**config.mk**
```make
export PLATFORM = ihp-sg13g2
export DESIGN_NAME = demux4_stream
export DESIGN_NICKNAME = d
export VERILOG_FILES = /design/src/rtl/demux4_stream_pkg.sv /design/src/rtl/demux4_stream_slot.sv /design/src/rtl/demux4_stream.sv
export SDC_FILE = /design/constraint.sdc
export NUM_CORES = 1
export LEC_CHECK = 0
export ABC_AREA = 1
export BUFFER_PORTS_ARGS = -buffer_cell sg13g2_buf_2
export CORE_MARGIN = 30
export CORE_UTILIZATION = 25
export CTS_BUF_LIST = sg13g2_buf_4
export CTS_CLUSTER_DIAMETER = 60
export DETAILED_ROUTE_END_ITERATION = 8
export GPL_TIMING_DRIVEN = 0
export PLACE_DENSITY = 0.46
export SLEW_MARGIN = 20
export SYNTH_ARGS = -nofsm -noshare
export SYNTH_HDL_FRONTEND = slang
export SYNTH_HIERARCHICAL = 1
export SYNTH_SLANG_ARGS = --single-unit
```
**constraint.sdc**
```tcl
create_clock -name clk_i -period 1.6 [get_ports clk_i]
set_input_delay 0.08 -clock clk_i [delete_from_list [all_inputs] [get_ports clk_i]]
set_output_delay 0.08 -clock clk_i [all_outputs]
set_load 0.1 [all_outputs]
```
**src/rtl/demux4_stream_pkg.sv**
```systemverilog
// ============================================================================
//  Module   : demux4_stream_pkg
//  Purpose  : Shared constants and helpers for the 1-to-4 stream demultiplexer
//  Revision : 1.0  initial release
// ============================================================================
`default_nettype none

package demux4_stream_pkg;

    // Width of the channel select field
    localparam int SEL_W = 2;

    // One-hot decode of a channel select, gated by an enable
    function automatic logic [3:0] sel_onehot(input logic [SEL_W-1:0] sel, input logic en);
        logic [3:0] oh;
        oh = 4'b0000;
        if (en) begin
            oh[sel] = 1'b1;
        end
        return oh;
    endfunction

endpackage : demux4_stream_pkg

`default_nettype wire

```
**src/rtl/demux4_stream_slot.sv**
```systemverilog
// ============================================================================
//  Module   : stream_slot
//  Purpose  : One-entry holding register for a single demux output channel.
//             Load wins over drain so a same-cycle drain+reload keeps the
//             slot valid with the new payload; flush wins over both.
//  Revision : 1.0  initial release
// ============================================================================
`default_nettype none

module stream_slot #(
    parameter int WIDTH = 32
) (
    input  logic             clk_i,
    input  logic             rst_i,
    input  logic             load_i,
    input  logic             drain_i,
    input  logic             flush_i,
    input  logic [WIDTH-1:0] data_i,
    output logic             valid_o,
    output logic [WIDTH-1:0] data_o
);

    // Valid flag: flush clears, load sets, drain alone clears
    always_ff @(posedge clk_i or posedge rst_i) begin
        if (rst_i) begin
            valid_o <= 1'b0;
        end else if (flush_i) begin
            valid_o <= 1'b0;
        end else if (load_i) begin
            valid_o <= 1'b1;
        end else if (drain_i) begin
            valid_o <= 1'b0;
        end
    end

    // Payload: captured only on a non-flushed load, otherwise held
    always_ff @(posedge clk_i or posedge rst_i) begin
        if (rst_i) begin
            data_o <= '0;
        end else if (load_i && !flush_i) begin
            data_o <= data_i;
        end
    end

endmodule : stream_slot

`default_nettype wire

```
**src/rtl/demux4_stream.sv**
```systemverilog
// ============================================================================
//  Module   : demux4_stream
//  Purpose  : 1-to-4 registered stream demultiplexer with valid/ready
//             handshake, per-channel one-entry slots, flush and a
//             saturating stall-cycle counter.
//  Revision : 1.0  initial release
// ============================================================================
`default_nettype none

module demux4_stream
    import demux4_stream_pkg::*;
#(
    parameter int WIDTH   = 32,
    parameter int STALL_W = 16
) (
    input  logic               clk_i,
    input  logic               rst_i,
    input  logic               flush_i,
    input  logic               valid_i,
    output logic               ready_o,
    input  logic [SEL_W-1:0]   sel_i,
    input  logic [WIDTH-1:0]   data_i,
    output logic [3:0]         valid_o,
    input  logic [3:0]         ready_i,
    output logic [WIDTH-1:0]   d0_o,
    output logic [WIDTH-1:0]   d1_o,
    output logic [WIDTH-1:0]   d2_o,
    output logic [WIDTH-1:0]   d3_o,
    output logic [STALL_W-1:0] stall_cnt_o
);

    localparam int NUM_CH = 4;

    logic              accept;
    logic [NUM_CH-1:0] load;
    logic [NUM_CH-1:0] drain;
    logic [WIDTH-1:0]  slot_data [NUM_CH];

    // Accept when not flushing and the addressed slot is empty or draining now
    always_comb begin
        ready_o = ~flush_i & (~valid_o[sel_i] | ready_i[sel_i]);
        accept  = valid_i & ready_o;
        load    = sel_onehot(sel_i, accept);
        drain   = valid_o & ready_i;
    end

    generate
        for (genvar k = 0; k < NUM_CH; k++) begin : g_slot
            stream_slot #(
                .WIDTH (WIDTH)
            ) u_slot (
                .clk_i   (clk_i),
                .rst_i   (rst_i),
                .load_i  (load[k]),
                .drain_i (drain[k]),
                .flush_i (flush_i),
                .data_i  (data_i),
                .valid_o (valid_o[k]),
                .data_o  (slot_data[k])
            );
        end
    endgenerate

    assign d0_o = slot_data[0];
    assign d1_o = slot_data[1];
    assign d2_o = slot_data[2];
    assign d3_o = slot_data[3];

    // Count producer stall cycles, holding at all-ones instead of wrapping
    always_ff @(posedge clk_i or posedge rst_i) begin
        if (rst_i) begin
            stall_cnt_o <= '0;
        end else if (valid_i && !ready_o && (stall_cnt_o != {STALL_W{1'b1}})) begin
            stall_cnt_o <= stall_cnt_o + STALL_W'(1);
        end
    end

endmodule : demux4_stream

`default_nettype wire
```
## Word level (Yosys, flattened, before mapping)

Index checks and enable logic that the tools add are counted.

| operators by class | value |
|---|---|
| $add $sub $neg | 1 |
| order comparisons | 2 |
| eq/ne operators | 1 |
| multiplexer cells | 19 |
| bitwise logic cells | 6 |
| reduce and logical (&&, ||, !) cells | 13 |

Operator list:

| kind | number |
|---|---|
| $add 16x1->16 const B | 1 |
| $ne 16x16->1 const B | 1 |
| $mux 1 | 15 |
| $reduce_bool 3->1 | 4 |
| $logic_and 1x1->1 | 7 |
| $and 4x4->4 | 1 |
| $bmux 1 s2 | 2 |
| $mux 4 | 1 |
| $lt 2x3->1 const B | 1 |
| $and 1x1->1 | 2 |
| $demux 1 s2 | 1 |
| $ge 2x1->1 const B | 1 |
| $logic_not 1->1 | 2 |
| $not 1->1 | 2 |
| $or 1x1->1 | 1 |

| word-level totals | value |
|---|---|
| register bits | 148 |
| bits of input ports | 42 |
| output and inout port bits | 149 |

## Longest topological paths before layout

Gate-level depths: netlist (run 1).

| depth | value |
|---|---|
| depth in word-level cells | 9 |
| gate-level depth with buffers | 14 |
| depth with buffers taken out | 12 |

## Hierarchy

The synthesis (run 1) kept the hierarchy.

By module, submodules not included:

| module | instances | cells an instance | area each (sq um) | seq. area each (sq um) |
|---|---|---|---|---|
| stream_slot | 4 | 145 | 2,776.0 | 1,616.6 |
| demux4_stream | 1 | 145 | 1,908.7 | 783.8 |

## Worst setup path after synthesis (run 1)

No wires, ideal clock.

| timing path | value |
|---|---|
| kind | register to register |
| from | register g_slot[3].u_slot.valid_o |
| to | register g_slot[0].u_slot.data_o[0] |
| arrival | 1,831 ps |
| data required time | 1,479 ps |
| setup slack | -352 ps |
| cell stages (with the launch flop) | 13 |
| buffers on the path | 2 |
| period minus slack after synthesis | 1,952 ps |
| cells stage by stage | dfrbpq_1 -> a22oi_1 -> nand3_1 -> nand4_1 -> nand2_1 -> inv_1 -> nand2_1 -> nor3_1 -> buf_8 -> nand2_2 -> buf_8 -> nand2_2 -> nand2_2 |

| between the ends | value |
|---|---|
| longest elaborated chain between the ends | 8 |

Ends and longest elaborated chain:

| element | RTL line | text |
|---|---|---|
| start, declared | demux4_stream_slot.sv:19 | `output logic valid_o,` |
| start signal, assigned | demux4_stream_slot.sv:26 | `valid_o <= 1'b0;` |
| start signal, assigned | demux4_stream_slot.sv:28 | `valid_o <= 1'b0;` |
| start signal, assigned | demux4_stream_slot.sv:30 | `valid_o <= 1'b1;` |
| $bmux 1 s2 | demux4_stream.sv:41 | `ready_o = ~flush_i & (~valid_o[sel_i] \| ready_i[sel_i]);` |
| $mux 1 (implied by the code) | demux4_stream.sv:41 |  |
| $not 1->1 | demux4_stream.sv:41 |  |
| $or 1x1->1 | demux4_stream.sv:41 |  |
| $and 1x1->1 | demux4_stream.sv:41 |  |
| via ready_o | demux4_stream.sv:20 | `output logic ready_o,` |
| $and 1x1->1 | demux4_stream.sv:42 | `accept = valid_i & ready_o;` |
| $mux 4 | demux4_stream_pkg.sv:17 | `if (en) begin` |
| via load[0] | demux4_stream.sv:35 | `logic [NUM_CH-1:0] load;` |
| $logic_and 1x1->1 | demux4_stream_slot.sv:40 | `end else if (load_i && !flush_i) begin` |
| end signal, assigned | demux4_stream_slot.sv:41 | `data_o <= data_i;` |
| end, declared | demux4_stream_slot.sv:20 | `output logic [WIDTH-1:0] data_o` |

The timed path passes the listed nets, and every way through them passes these cells. The select of a mux whose other input is x is not followed.
A chain may end at the register's enable or synchronous reset.

## Worst setup path after layout (run 1)

| timing path | value |
|---|---|
| from | register stall_cnt_o[2] |
| to | register stall_cnt_o[1] |

| between the ends | value |
|---|---|
| longest elaborated chain between the ends | 2 |

Ends and longest elaborated chain:

| element | RTL line | text |
|---|---|---|
| start, declared | demux4_stream.sv:29 | `output logic [STALL_W-1:0] stall_cnt_o` |
| start signal, assigned | demux4_stream.sv:74 | `stall_cnt_o <= stall_cnt_o + STALL_W'(1);` |
| $ne 16x16->1 | demux4_stream.sv:73 | `end else if (valid_i && !ready_o && (stall_cnt_o != {STALL_W{1'b1}})) begin` |
| $logic_and 1x1->1 | demux4_stream.sv:73 |  |

No other way between the ends.

==> impl_metrics.yaml, run 1 <==
worst_setup_path:
  crit_family: "simple AND/OR/NAND/NOR gates"
  r2r_start: "stall_cnt_o[2]"
  cp_slowest_stage_delay_ns: 0.22
  cp_slowest_cell: "dfrbpq_2"
  path_common_cell: "nor3_2"
  cp-startpoint: "stall_cnt_o[2]"
  crit_type: "register to register"
  critPathRequiredTime_ns: 1.87
  start_kind: "register"
  cp.arrival_ns: 1.79
  critPathBufInv: 4
  cp-end-kind: "register"
  cp_max_fo: 7
  crit_chain: "inv_4 -> nor3_2 -> nand4_1 -> nor3_2 -> nand4_1 -> buf_2 -> nor3_2 -> nand3_1 -> buf_4 -> buf_8 -> nand2_2 -> nand2_1 -> nand2_1"
grt:
  grtUsageTotal_pct: 6.66
  grt_pass1_vias: 6697
  grt_max_degree: 17
  grt_remaining_overflow: 0
  antenna_found_initial: 0
  grt_pass1_wl_um: 59500
timing:
  fmax_ghz: 0.660
  slew_violations: 0
  rsz0062_at_grt: "yes"
  maxSlewHeadroom_pct: 87.6
  finalHoldViolations: 0
  period_needed_ns: 1.51
  finClkSkew_ns: 0.0101
  setup_viol: 0
  post-route-period-util_pct: 94.7
  drv_fanout: 1
  tightest_slew_ns: 0.312
  fin_ws_ns: 0.0851
cts:
  clk_latency_ns: 0.39
  cts_inserted_buffers: 49
  clk_transition_reported_paths_ns: 0.05
  h-tree-depth: 5
  cts_tree: "built"
  cts.sinks: 148
  cts_buffer_depth: 3
  clockRootBuffer: "buf_4"
layout:
  final_common_cell: "nand2_2"
  layout-drive-gt1-share_pct: 54.5
  syn2layout_area_growth_pct: 31.5
  antennaDiodeCount: 0
  final_nets: 1137
  fill_cells: 3427
  utilization_pct: 33.2
  final_cell_mix: "nand2_2, buf_2, nand3_1, dfrbpq_1, buf_4"
  final_area_sq_um: 17100
drt:
  route.metal4.wl_um: 183
  drt.antenna.violating_nets: 0
  first_pass_iters: 4
  drt-metal2-wl_um: 22600
  via_per_inst: 5.49
  vias: 6079
  wl_um: 42400
  drc: 0
  wire_per_inst_um: 38.3
  drtIter0Drc: 191
  metal3_length_um: 19700
pwr:
  vdd_ir_drop_max_uv: 27700
  powerDensity_nw_per_um2: 733
  p_leak_nw: 2260
yosys:
  ys_seq_area_share_pct: 55.7
  synth-simple-area-share_pct: 36.8
  netlist_area_sq_um: 13000
  ys_warn_count: 7
  synthMuxAreaShare_pct: 0
  synthXorXnorAreaFrac_pct: 0.446
  syn_inst: 725
  synth_comb_area_leader: "simple AND/OR/NAND/NOR gates"
  ys_types: 22
  syn_avg_cell_area_sq_um: 17.9
  synth_seq_cells: 148
  synth_nets: 767
  synth_compound_area_share_pct: 0.376
floorplanning:
  initial_core_util_pct: 25.2
  chipWidth_um: 288
  core-area_sq_um: 51600
  n_tap_cell: 0
  pin_count: 191
  die_height_um: 288
  num_rows: 60
  die_area_sq_um: 83000
place:
  port_buffers: 190
  pre_cts_ws_ns: -0.368
  dp.final_hpwl_um: 34000
  gp_congestion: 0.515
  placed_area_sq_um: 15200
hold_path:
  hp-class: "input port to register"
  min-delay-start: "sel_i[0]"
run_status:
  violations: "max-fanout violations"
  status: "complete, but fails checks"
flow_run:
  cap_violations: 0
[cells by family (layout without fill, tap and decap cells)]
kind of cell / after synthesis / count (layout)
AO/OA/AOI/OAI: 5 / 5
buffers and inverters: 76 / 458
flip-flops: 148 / 148
XOR/XNOR: 4 / 4
AND/OR/NAND/NOR: 492 / 492
[final cells by class]
| cell class | instances | area (sq um) | share of cell area (%) |
|---|---|---|---|
| clock inverters | 14 | 76.2 | 0.445 |
| plain buffers | 43 | 679 | 3.96 |
| multi-input cells | 501 | 4960 | 29.0 |
| flip-flops and latches | 148 | 7270 | 42.5 |
| inverters | 33 | 196 | 1.14 |
| repair buffers | 319 | 3220 | 18.8 |
| clock buffers | 49 | 711 | 4.16 |
[flip-flops by register name, summed over array words and instances (netlist names)]
register and count:
stall_cnt_o 16, g_slot.u_slot/valid_o 4, g_slot.u_slot/data_o 128
[Yosys cell counts]
cell | count | area share (%)
o21ai_1 | 2 | 0.14
buf_16 | 1 | 0.35
nand2_2 | 246 | 21
buf_8 | 17 | 3.1
nor3_1 | 5 | 0.35
or2_1 | 1 | 0.070
a21oi_1 | 1 | 0.070
a22oi_1 | 2 | 0.17
nor2_1 | 13 | 0.73
buf_2 | 24 | 1.7
dfrbpq_1 | 148 | 56
xor2_1 | 2 | 0.22
xnor2_1 | 2 | 0.22
inv_1 | 27 | 1.1
and2_1 | 1 | 0.070
nand4_1 | 3 | 0.25
buf_4 | 1 | 0.11
nor2b_1 | 3 | 0.21
nand3_1 | 147 | 10
inv_2 | 6 | 0.33
nor3_2 | 3 | 0.38
nand2_1 | 70 | 3.9
[routing by layer]
metal	part of all wire (%)	track usage, %	vias to the layer above
Metal4	0.43	0	0
Metal5	0	0	-
Metal1	-	-	3193
Metal3	46	11.4	30
Metal2	53	15.7	2856
[metrics by stage]
stage / power [mW] / setup TNS, ns / std cells / hold slack [ns]
after global placement: 10.3 / -2.01 / 915 / 0.276
final: 12.5 / 0 / 1107 / 0.0512
after global routing: 13.0 / -0.480 / 1107 / 0.00594
after detailed placement: 10.4 / -20.24 / 981 / 0.278
after floorplan: 9.35 / -2.32 / 725 / 0.189
after CTS: 12.7 / 0 / 1098 / 0.0206
[power breakdown]
part	internal, mW	switching, mW	total [mW]
clock	1.15	1.07	2.22
sequential	5.93	0.296	6.22
combinational	0.850	3.25	4.10
[worst paths after layout]
kind | to | slack [ns] | cells past startpoint
min reg2reg | g_slot[2].u_slot/data_o[25] | 0.29 | 2
max reg2reg | stall_cnt_o[1] | 0.09 | 13
min in group asynchronous | stall_cnt_o[6] | 0.35 | 3
max | stall_cnt_o[1] | 0.09 | 13
max in group asynchronous | g_slot[2].u_slot/data_o[14] | 0.26 | 7
min | g_slot[0].u_slot/data_o[26] | 0.05 | 5
[timing repair]
item	in CTS	in global routing
endpoints found under the hold margin	133	1
endpoints found under the setup margin	101	136
setup buffers	16	8
hold buffers	38	1
pin swaps	6	9
resized for setup	25	39
[worst reg2reg max path: stages, from the launching register on]
cell and delay [ns]:
dfrbpq_2 0.22, inv_4 0.04, nor3_2 0.10, nand4_1 0.15, nor3_2 0.12, nand4_1 0.11, buf_2 0.11, nor3_2 0.08
nand3_1 0.09, buf_4 0.11, buf_8 0.08, nand2_2 0.09, nand2_1 0.07, nand2_1 0.04
Power figures use the tool's default switching activity.
==> run 2: changes to the inputs <==
Settings changed: PLACE_DENSITY 0.46 to 0.47, SYNTH_HIERARCHICAL 1 to default.
==> impl_metrics.yaml, run 2 <==
cts:
  h-tree-depth: 5
  cts_buffer_depth: 3
  clk_latency_ns: 0.39
  cts_tree: "built"
  clk_transition_reported_paths_ns: 0.05
  cts.sinks: 148
  cts_inserted_buffers: 49
  clockRootBuffer: "buf_4"
drt:
  vias: 5285
  drt.antenna.violating_nets: 0
  drc: 0
  drtIter0Drc: 211
  first_pass_iters: 4
  wire_per_inst_um: 35.6
  via_per_inst: 5.49
  wl_um: 34200
floorplanning:
  pin_count: 191
  n_tap_cell: 0
  initial_core_util_pct: 25.2
  num_rows: 55
  chipWidth_um: 269
  die_height_um: 269
  die_area_sq_um: 72300
  core-area_sq_um: 43300
timing:
  hold_slack_ns: 0.102
  finClkSkew_ns: 0.00852
  period_needed_ns: 1.60
  setup_tns_ns: -0.000124
  fmax_ghz: 0.625
  finalHoldViolations: 0
  fin_ws_ns: -0.000124
  rsz0062_at_grt: "yes"
  setup_viol: 1
  post-route-period-util_pct: 100
  drv_fanout: 1
  tightest_slew_ns: 0.264
  slew_violations: 0
  maxSlewHeadroom_pct: 89.5
yosys:
  ys_seq_area_share_pct: 66.5
  netlist_area_sq_um: 10900
  synth.area.top_cells: "dfrbpq_1, o21ai_1, nand2_1"
  ys_warn_count: 1
  syn_avg_cell_area_sq_um: 18.4
  synth_top_area_cell: "dfrbpq_1"
  synth_most_common_cell: "nand2_1"
  syn_inst: 593
  ys_types: 23
  yosys-top-cells-count: "nand2_1, dfrbpq_1, o21ai_1, inv_1, buf_1"
  synth_nets: 635
  yosysTopAreaCellShare_pct: 66.5
  synthFlopType: "dfrbpq_1"
  synth_seq_cells: 148
hold_path:
  hp-class: "input port to register"
pwr:
  powerDensity_nw_per_um2: 808
  p_leak_nw: 1850
  vdd_ir_drop_max_uv: 13300
layout:
  antennaDiodeCount: 0
  utilization_pct: 34.5
  layout-drive-gt1-share_pct: 32.5
  final_common_cell: "buf_2"
  largest_reg_flops: 128
  reg.largest.list: "g_slot.u_slot.data_o: 128 flops, stall_cnt_o: 16 flops, g_slot.u_slot.valid_o: 4 flops"
  final_cell_mix: "buf_2, nand2_1, dfrbpq_1, o21ai_1, buf_1"
  final_nets: 994
  top_register: "g_slot.u_slot.data_o"
  final_area_sq_um: 14900
  syn2layout_area_growth_pct: 37.0
worst_setup_path:
  start_kind: "register"
  crit_family: "simple AND/OR/NAND/NOR gates"
  cp_slowest_cell: "dfrbpq_2"
  critPathRequiredTime_ns: 1.88
  cp.arrival_ns: 1.88
  critPathBufInv: 5
  cp_max_fo: 8
  crit_chain: "nand2_2 -> nor3_2 -> nand4_1 -> nor3_2 -> nand4_1 -> buf_4 -> nor3_2 -> nand3_1 -> buf_4 -> buf_16 -> buf_16 -> buf_16 -> nand3_1 -> nand2_2"
  cp_slowest_stage_delay_ns: 0.21
  cp-end-kind: "register"
  crit_type: "register to register"
grt:
  grt_max_degree: 17
  grt_pass1_vias: 5833
  antenna_found_initial: 0
  grt_pass1_wl_um: 48600
  grt_remaining_overflow: 0
  grtUsageTotal_pct: 6.21
place:
  port_buffers: 190
  dp.final_hpwl_um: 26700
  placed_area_sq_um: 13100
  pre_cts_ws_ns: -0.661
  gp_congestion: 0.539
run_status:
  status: "complete, but fails checks"
  violations: "max-fanout violations, negative setup slack"
flow_run:
  cap_violations: 0
[run 2: cell types whose count changed after synthesis, moves of 2 or more]
cell | before | now
nand2_2 | 246 | 12
o21ai_1 | 2 | 133
nand3_1 | 147 | 19
nand2_1 | 70 | 160
buf_1 | 0 | 36
buf_2 | 24 | 0
inv_1 | 27 | 45
buf_8 | 17 | 1
nor2_1 | 13 | 7
inv_2 | 6 | 1
nand2b_1 | 0 | 4
nor3_1 | 5 | 3
xor2_1 | 2 | 4
[run 2: worst register-to-register path: cells and delay by family, from the launching register on]
kind | cells | stage delay (ns)
buffers and inverters | 5 | 0.45
DFF | 1 | 0.21
and+or+nand+nor | 9 | 0.82
[run 2: cells by family after synthesis]
kind of cell	after synthesis	synth area share, %
DFF	148	66.5
buffers and inverters	85	5.48
AOI/OAI and AO/OA	137	11.4
xor gates and xnor gates	7	0.932
and+or+nand+nor	216	15.6
[run 2: repair_timing]
| action | 4_1_cts | 5_1_grt |
|---|---|---|
| setup buffers | 32 | 8 |
| hold buffers | 37 | 0 |
| resized for setup | 47 | 26 |
| setup endpoints to repair | 128 | 109 |
| pin swaps | 19 | 6 |
| hold endpoints to repair | 132 | 0 |
[run 2: final cells by class]
class                   instances  area, sq um
fillers                      2883        28400
clock inverters                12         65.3
multi-input cells             360         3110
flip-flops and latches        148         7260
inverters                      46          258
repair buffers                312         3210
clock buffers                  49          711
plain buffers                  35          327
[run 2: power breakdown]
group / total, mW / switching (mW) / internal [mW]
combinational: 3.77 / 3.07 / 0.700
clock: 2.18 / 1.04 / 1.14
sequential: 6.12 / 0.225 / 5.89
[run 2: path summary, 6_finish.rpt]
| kind | depth (start not counted) | slack (ns) | from | end |
|---|---|---|---|---|
| max | 14 | -0.0001 | stall_cnt_o[1] | stall_cnt_o[13] |
| min | 4 | 0.10 | valid_i | stall_cnt_o[14] |
| max reg2reg | 14 | -0.0001 | stall_cnt_o[1] | stall_cnt_o[13] |
| min reg2reg | 2 | 0.29 | g_slot[0].u_slot.data_o[20] | g_slot[0].u_slot.data_o[20] |
| max in group asynchronous | 6 | 0.71 | rst_i | g_slot[3].u_slot.data_o[17] |
| min in group asynchronous | 4 | 0.22 | rst_i | g_slot[3].u_slot.data_o[3] |
[run 2: per-stage QoR]
step / total power, mW / std cells
4_1_cts: 12.2 / 959
2_1_floorplan: 8.99 / 593
3_3_place_gp: 9.86 / 783
3_5_place_dp: 9.88 / 841
5_1_grt: 12.5 / 962
6_report: 12.1 / 962
[run 2: layer usage]
metal / vias up / wire length [um] / GRT usage (%)
Metal5: - / 70 / 0
Metal4: 2 / 121 / 0
Metal3: 20 / 16300 / 10.8
Metal2: 2494 / 17700 / 14.4
Metal1: 2769 / - / -
==> run 3: changes to the inputs <==
--- a/config.mk
+++ b/config.mk
@@ -8,4 +8,5 @@
 export ABC_AREA = 1
 export BUFFER_PORTS_ARGS = -buffer_cell sg13g2_buf_2
+export CORE_ASPECT_RATIO = 0.9
 export CORE_MARGIN = 30
 export CORE_UTILIZATION = 25
==> constraint.sdc (replaced) <==
create_clock -name clk_i -period 1.6 [get_ports clk_i]
set_input_delay 0.08 -clock clk_i [delete_from_list [all_inputs] [get_ports clk_i]]
set_output_delay 0.08 -clock clk_i [all_outputs]
set_load 0.02 [all_outputs]
==> impl_metrics.yaml, run 3 (synthesis gave the netlist of run 2 again) <==
run_status:
  status: "complete, but fails checks"
  violations: "max-fanout violations, negative setup slack"
drt:
  drc: 0
  wire_per_inst_um: 36.2
  first_pass_iters: 4
  drtIter0Drc: 143
  drt.antenna.violating_nets: 0
  drt-metal2-wl_um: 17600
  via_per_inst: 5.50
  vias: 5308
  metal3_length_um: 17300
  route.metal4.wl_um: 96
  wl_um: 34900
timing:
  fmax_ghz: 0.605
  post-route-period-util_pct: 103
  setup_viol: 12
  tightest_slew_ns: 0.256
  fin_ws_ns: -0.0525
  finClkSkew_ns: 0.0102
  maxSlewHeadroom_pct: 89.8
  hold_slack_ns: 0.0437
  period_needed_ns: 1.65
  setup_tns_ns: -0.460
  rsz0062_at_grt: "yes"
  finalHoldViolations: 0
  slew_violations: 0
  drv_fanout: 1
grt:
  grt_pass1_vias: 5965
  grt_remaining_overflow: 0
  grt_pass1_wl_um: 49200
  antenna_found_initial: 0
  grt_max_degree: 17
  grtUsageTotal_pct: 6.33
place:
  port_buffers: 190
  gp_congestion: 0.561
  place_inst: 840
  dp.final_hpwl_um: 27100
cts:
  clk_latency_ns: 0.40
  clk_transition_reported_paths_ns: 0.04
  cts_tree: "built"
  h-tree-depth: 5
  cts_buffer_depth: 3
  clockRootBuffer: "buf_4"
  cts.sinks: 148
  cts_inserted_buffers: 49
layout:
  reg.largest.list: "g_slot.u_slot.data_o: 128 flops, stall_cnt_o: 16 flops, g_slot.u_slot.valid_o: 4 flops"
  final_nets: 997
  syn2layout_area_growth_pct: 37.9
  final_cell_mix: "buf_2, nand2_1, dfrbpq_1, o21ai_1, buf_1"
  antennaDiodeCount: 0
  final_common_cell: "buf_2"
  top_register: "g_slot.u_slot.data_o"
  largest_reg_flops: 128
  fin_cells: 965
  layout-drive-gt1-share_pct: 33.1
pwr:
  vdd_ir_drop_max_uv: 6520
  switching_power_mw: 2.38
  pwr-share-clk_pct: 21.9
  p_sw_share_pct: 23.6
  powerDensity_nw_per_um2: 673
  p_leak_nw: 1840
  seq_power_share_pct: 60.5
  intPower_mw: 7.73
  comb_power_share_pct: 17.6
floorplanning:
  die_area_sq_um: 72300
  die_height_um: 258
  n_tap_cell: 0
  initial_core_util_pct: 25.2
  num_rows: 52
  pin_count: 191
  chipWidth_um: 280
  core-area_sq_um: 43200
flow_run:
  cap_violations: 0
worst_setup_path:
  cp_slowest_cell: "dfrbpq_2"
  cp.arrival_ns: 1.93
  cp-end-kind: "register"
  cp_slowest_stage_delay_ns: 0.21
  cp_max_fo: 8
  critPathBufInv: 7
  crit_chain: "inv_4 -> nor3_2 -> nand4_1 -> buf_1 -> nor3_2 -> nand4_1 -> buf_2 -> nor3_2 -> nand3_1 -> buf_4 -> buf_16 -> buf_16 -> buf_16 -> nand3_1 -> nand2_2"
  crit_family: "simple AND/OR/NAND/NOR gates"
  critPathRequiredTime_ns: 1.88
  crit_type: "register to register"
  start_kind: "register"
hold_path:
  hp-class: "input port to register"
## run 3: cell count changes in the layout (fill, tap and decap cells not counted), sizes merged
cell  change
buf       +3
## run 3: area by class of cell
type / count / area [sq um]
Fill cell: 2851 / 28200
Sequential cell: 148 / 7260
Timing Repair Buffer: 315 / 3310
Multi-Input combinational cell: 360 / 3090
Clock buffer: 49 / 711
Buffer: 35 / 345
Inverter: 46 / 261
Clock inverter: 12 / 65.3
## run 3: worst paths after layout
kind | slack, ns | cells past startpoint | from | to
max in group asynchronous | 0.67 | 6 | rst_i | stall_cnt_o[7]
min in group asynchronous | 0.24 | 4 | rst_i | g_slot[2].u_slot.data_o[18]
max reg2reg | -0.05 | 15 | stall_cnt_o[2] | stall_cnt_o[1]
max | -0.05 | 15 | stall_cnt_o[2] | stall_cnt_o[1]
min | 0.04 | 4 | valid_i | stall_cnt_o[14]
min reg2reg | 0.29 | 2 | g_slot[0].u_slot.data_o[21] | g_slot[0].u_slot.data_o[21]
## run 3: metrics by stage
step | power, mW | setup WS (ns) | utilization [%] | instance area [sq um]
2_1_floorplan | 7.00 | -0.00251 | - | 10900
3_3_place_gp | 7.86 | -0.757 | 29.2 | 12600
3_5_place_dp | 7.88 | -0.661 | 30.2 | 13000
4_1_cts | 10.2 | -0.0706 | 34.3 | 14800
5_1_grt | 10.6 | -0.174 | 34.8 | 15000
6_report | 10.1 | -0.0525 | 34.8 | 15000
## run 3: tightest hold or removal path: cells and delay by family
kind	cells	cell delay (ns)
AND/OR/NAND/NOR	3	0.20
buffers and inverters	1	0.08
## run 3: power groups by stage
| stage | Combinational (mW) | Clock, mW | Sequential (mW) |
|---|---|---|---|
| after detailed placement | 1.71 | 0 | 6.17 |
| final | 1.78 | 2.21 | 6.11 |
| after floorplan | 0.447 | 0 | 6.55 |
| after global placement | 1.68 | 0 | 6.19 |
| after CTS | 1.81 | 2.26 | 6.12 |
| after global routing | 1.97 | 2.44 | 6.16 |
## run 3: what timing repair did
action                                  in CTS  in global routing
setup buffers                               35                 11
endpoints found under the setup margin     130                133
endpoints found under the hold margin      132                  0
resized for setup                           56                 35
pin swaps                                   10                 11
hold buffers                                37                  0
## run 3: layer usage
metal | global-route usage, % | share of wire (%) | vias to the layer above
Metal1 | - | - | 2778
Metal2 | 14.3 | 50 | 2502
Metal3 | 11.3 | 49 | 26
Metal4 | 0.0120 | 0.27 | 2
Metal5 | 0 | 0.011 | -
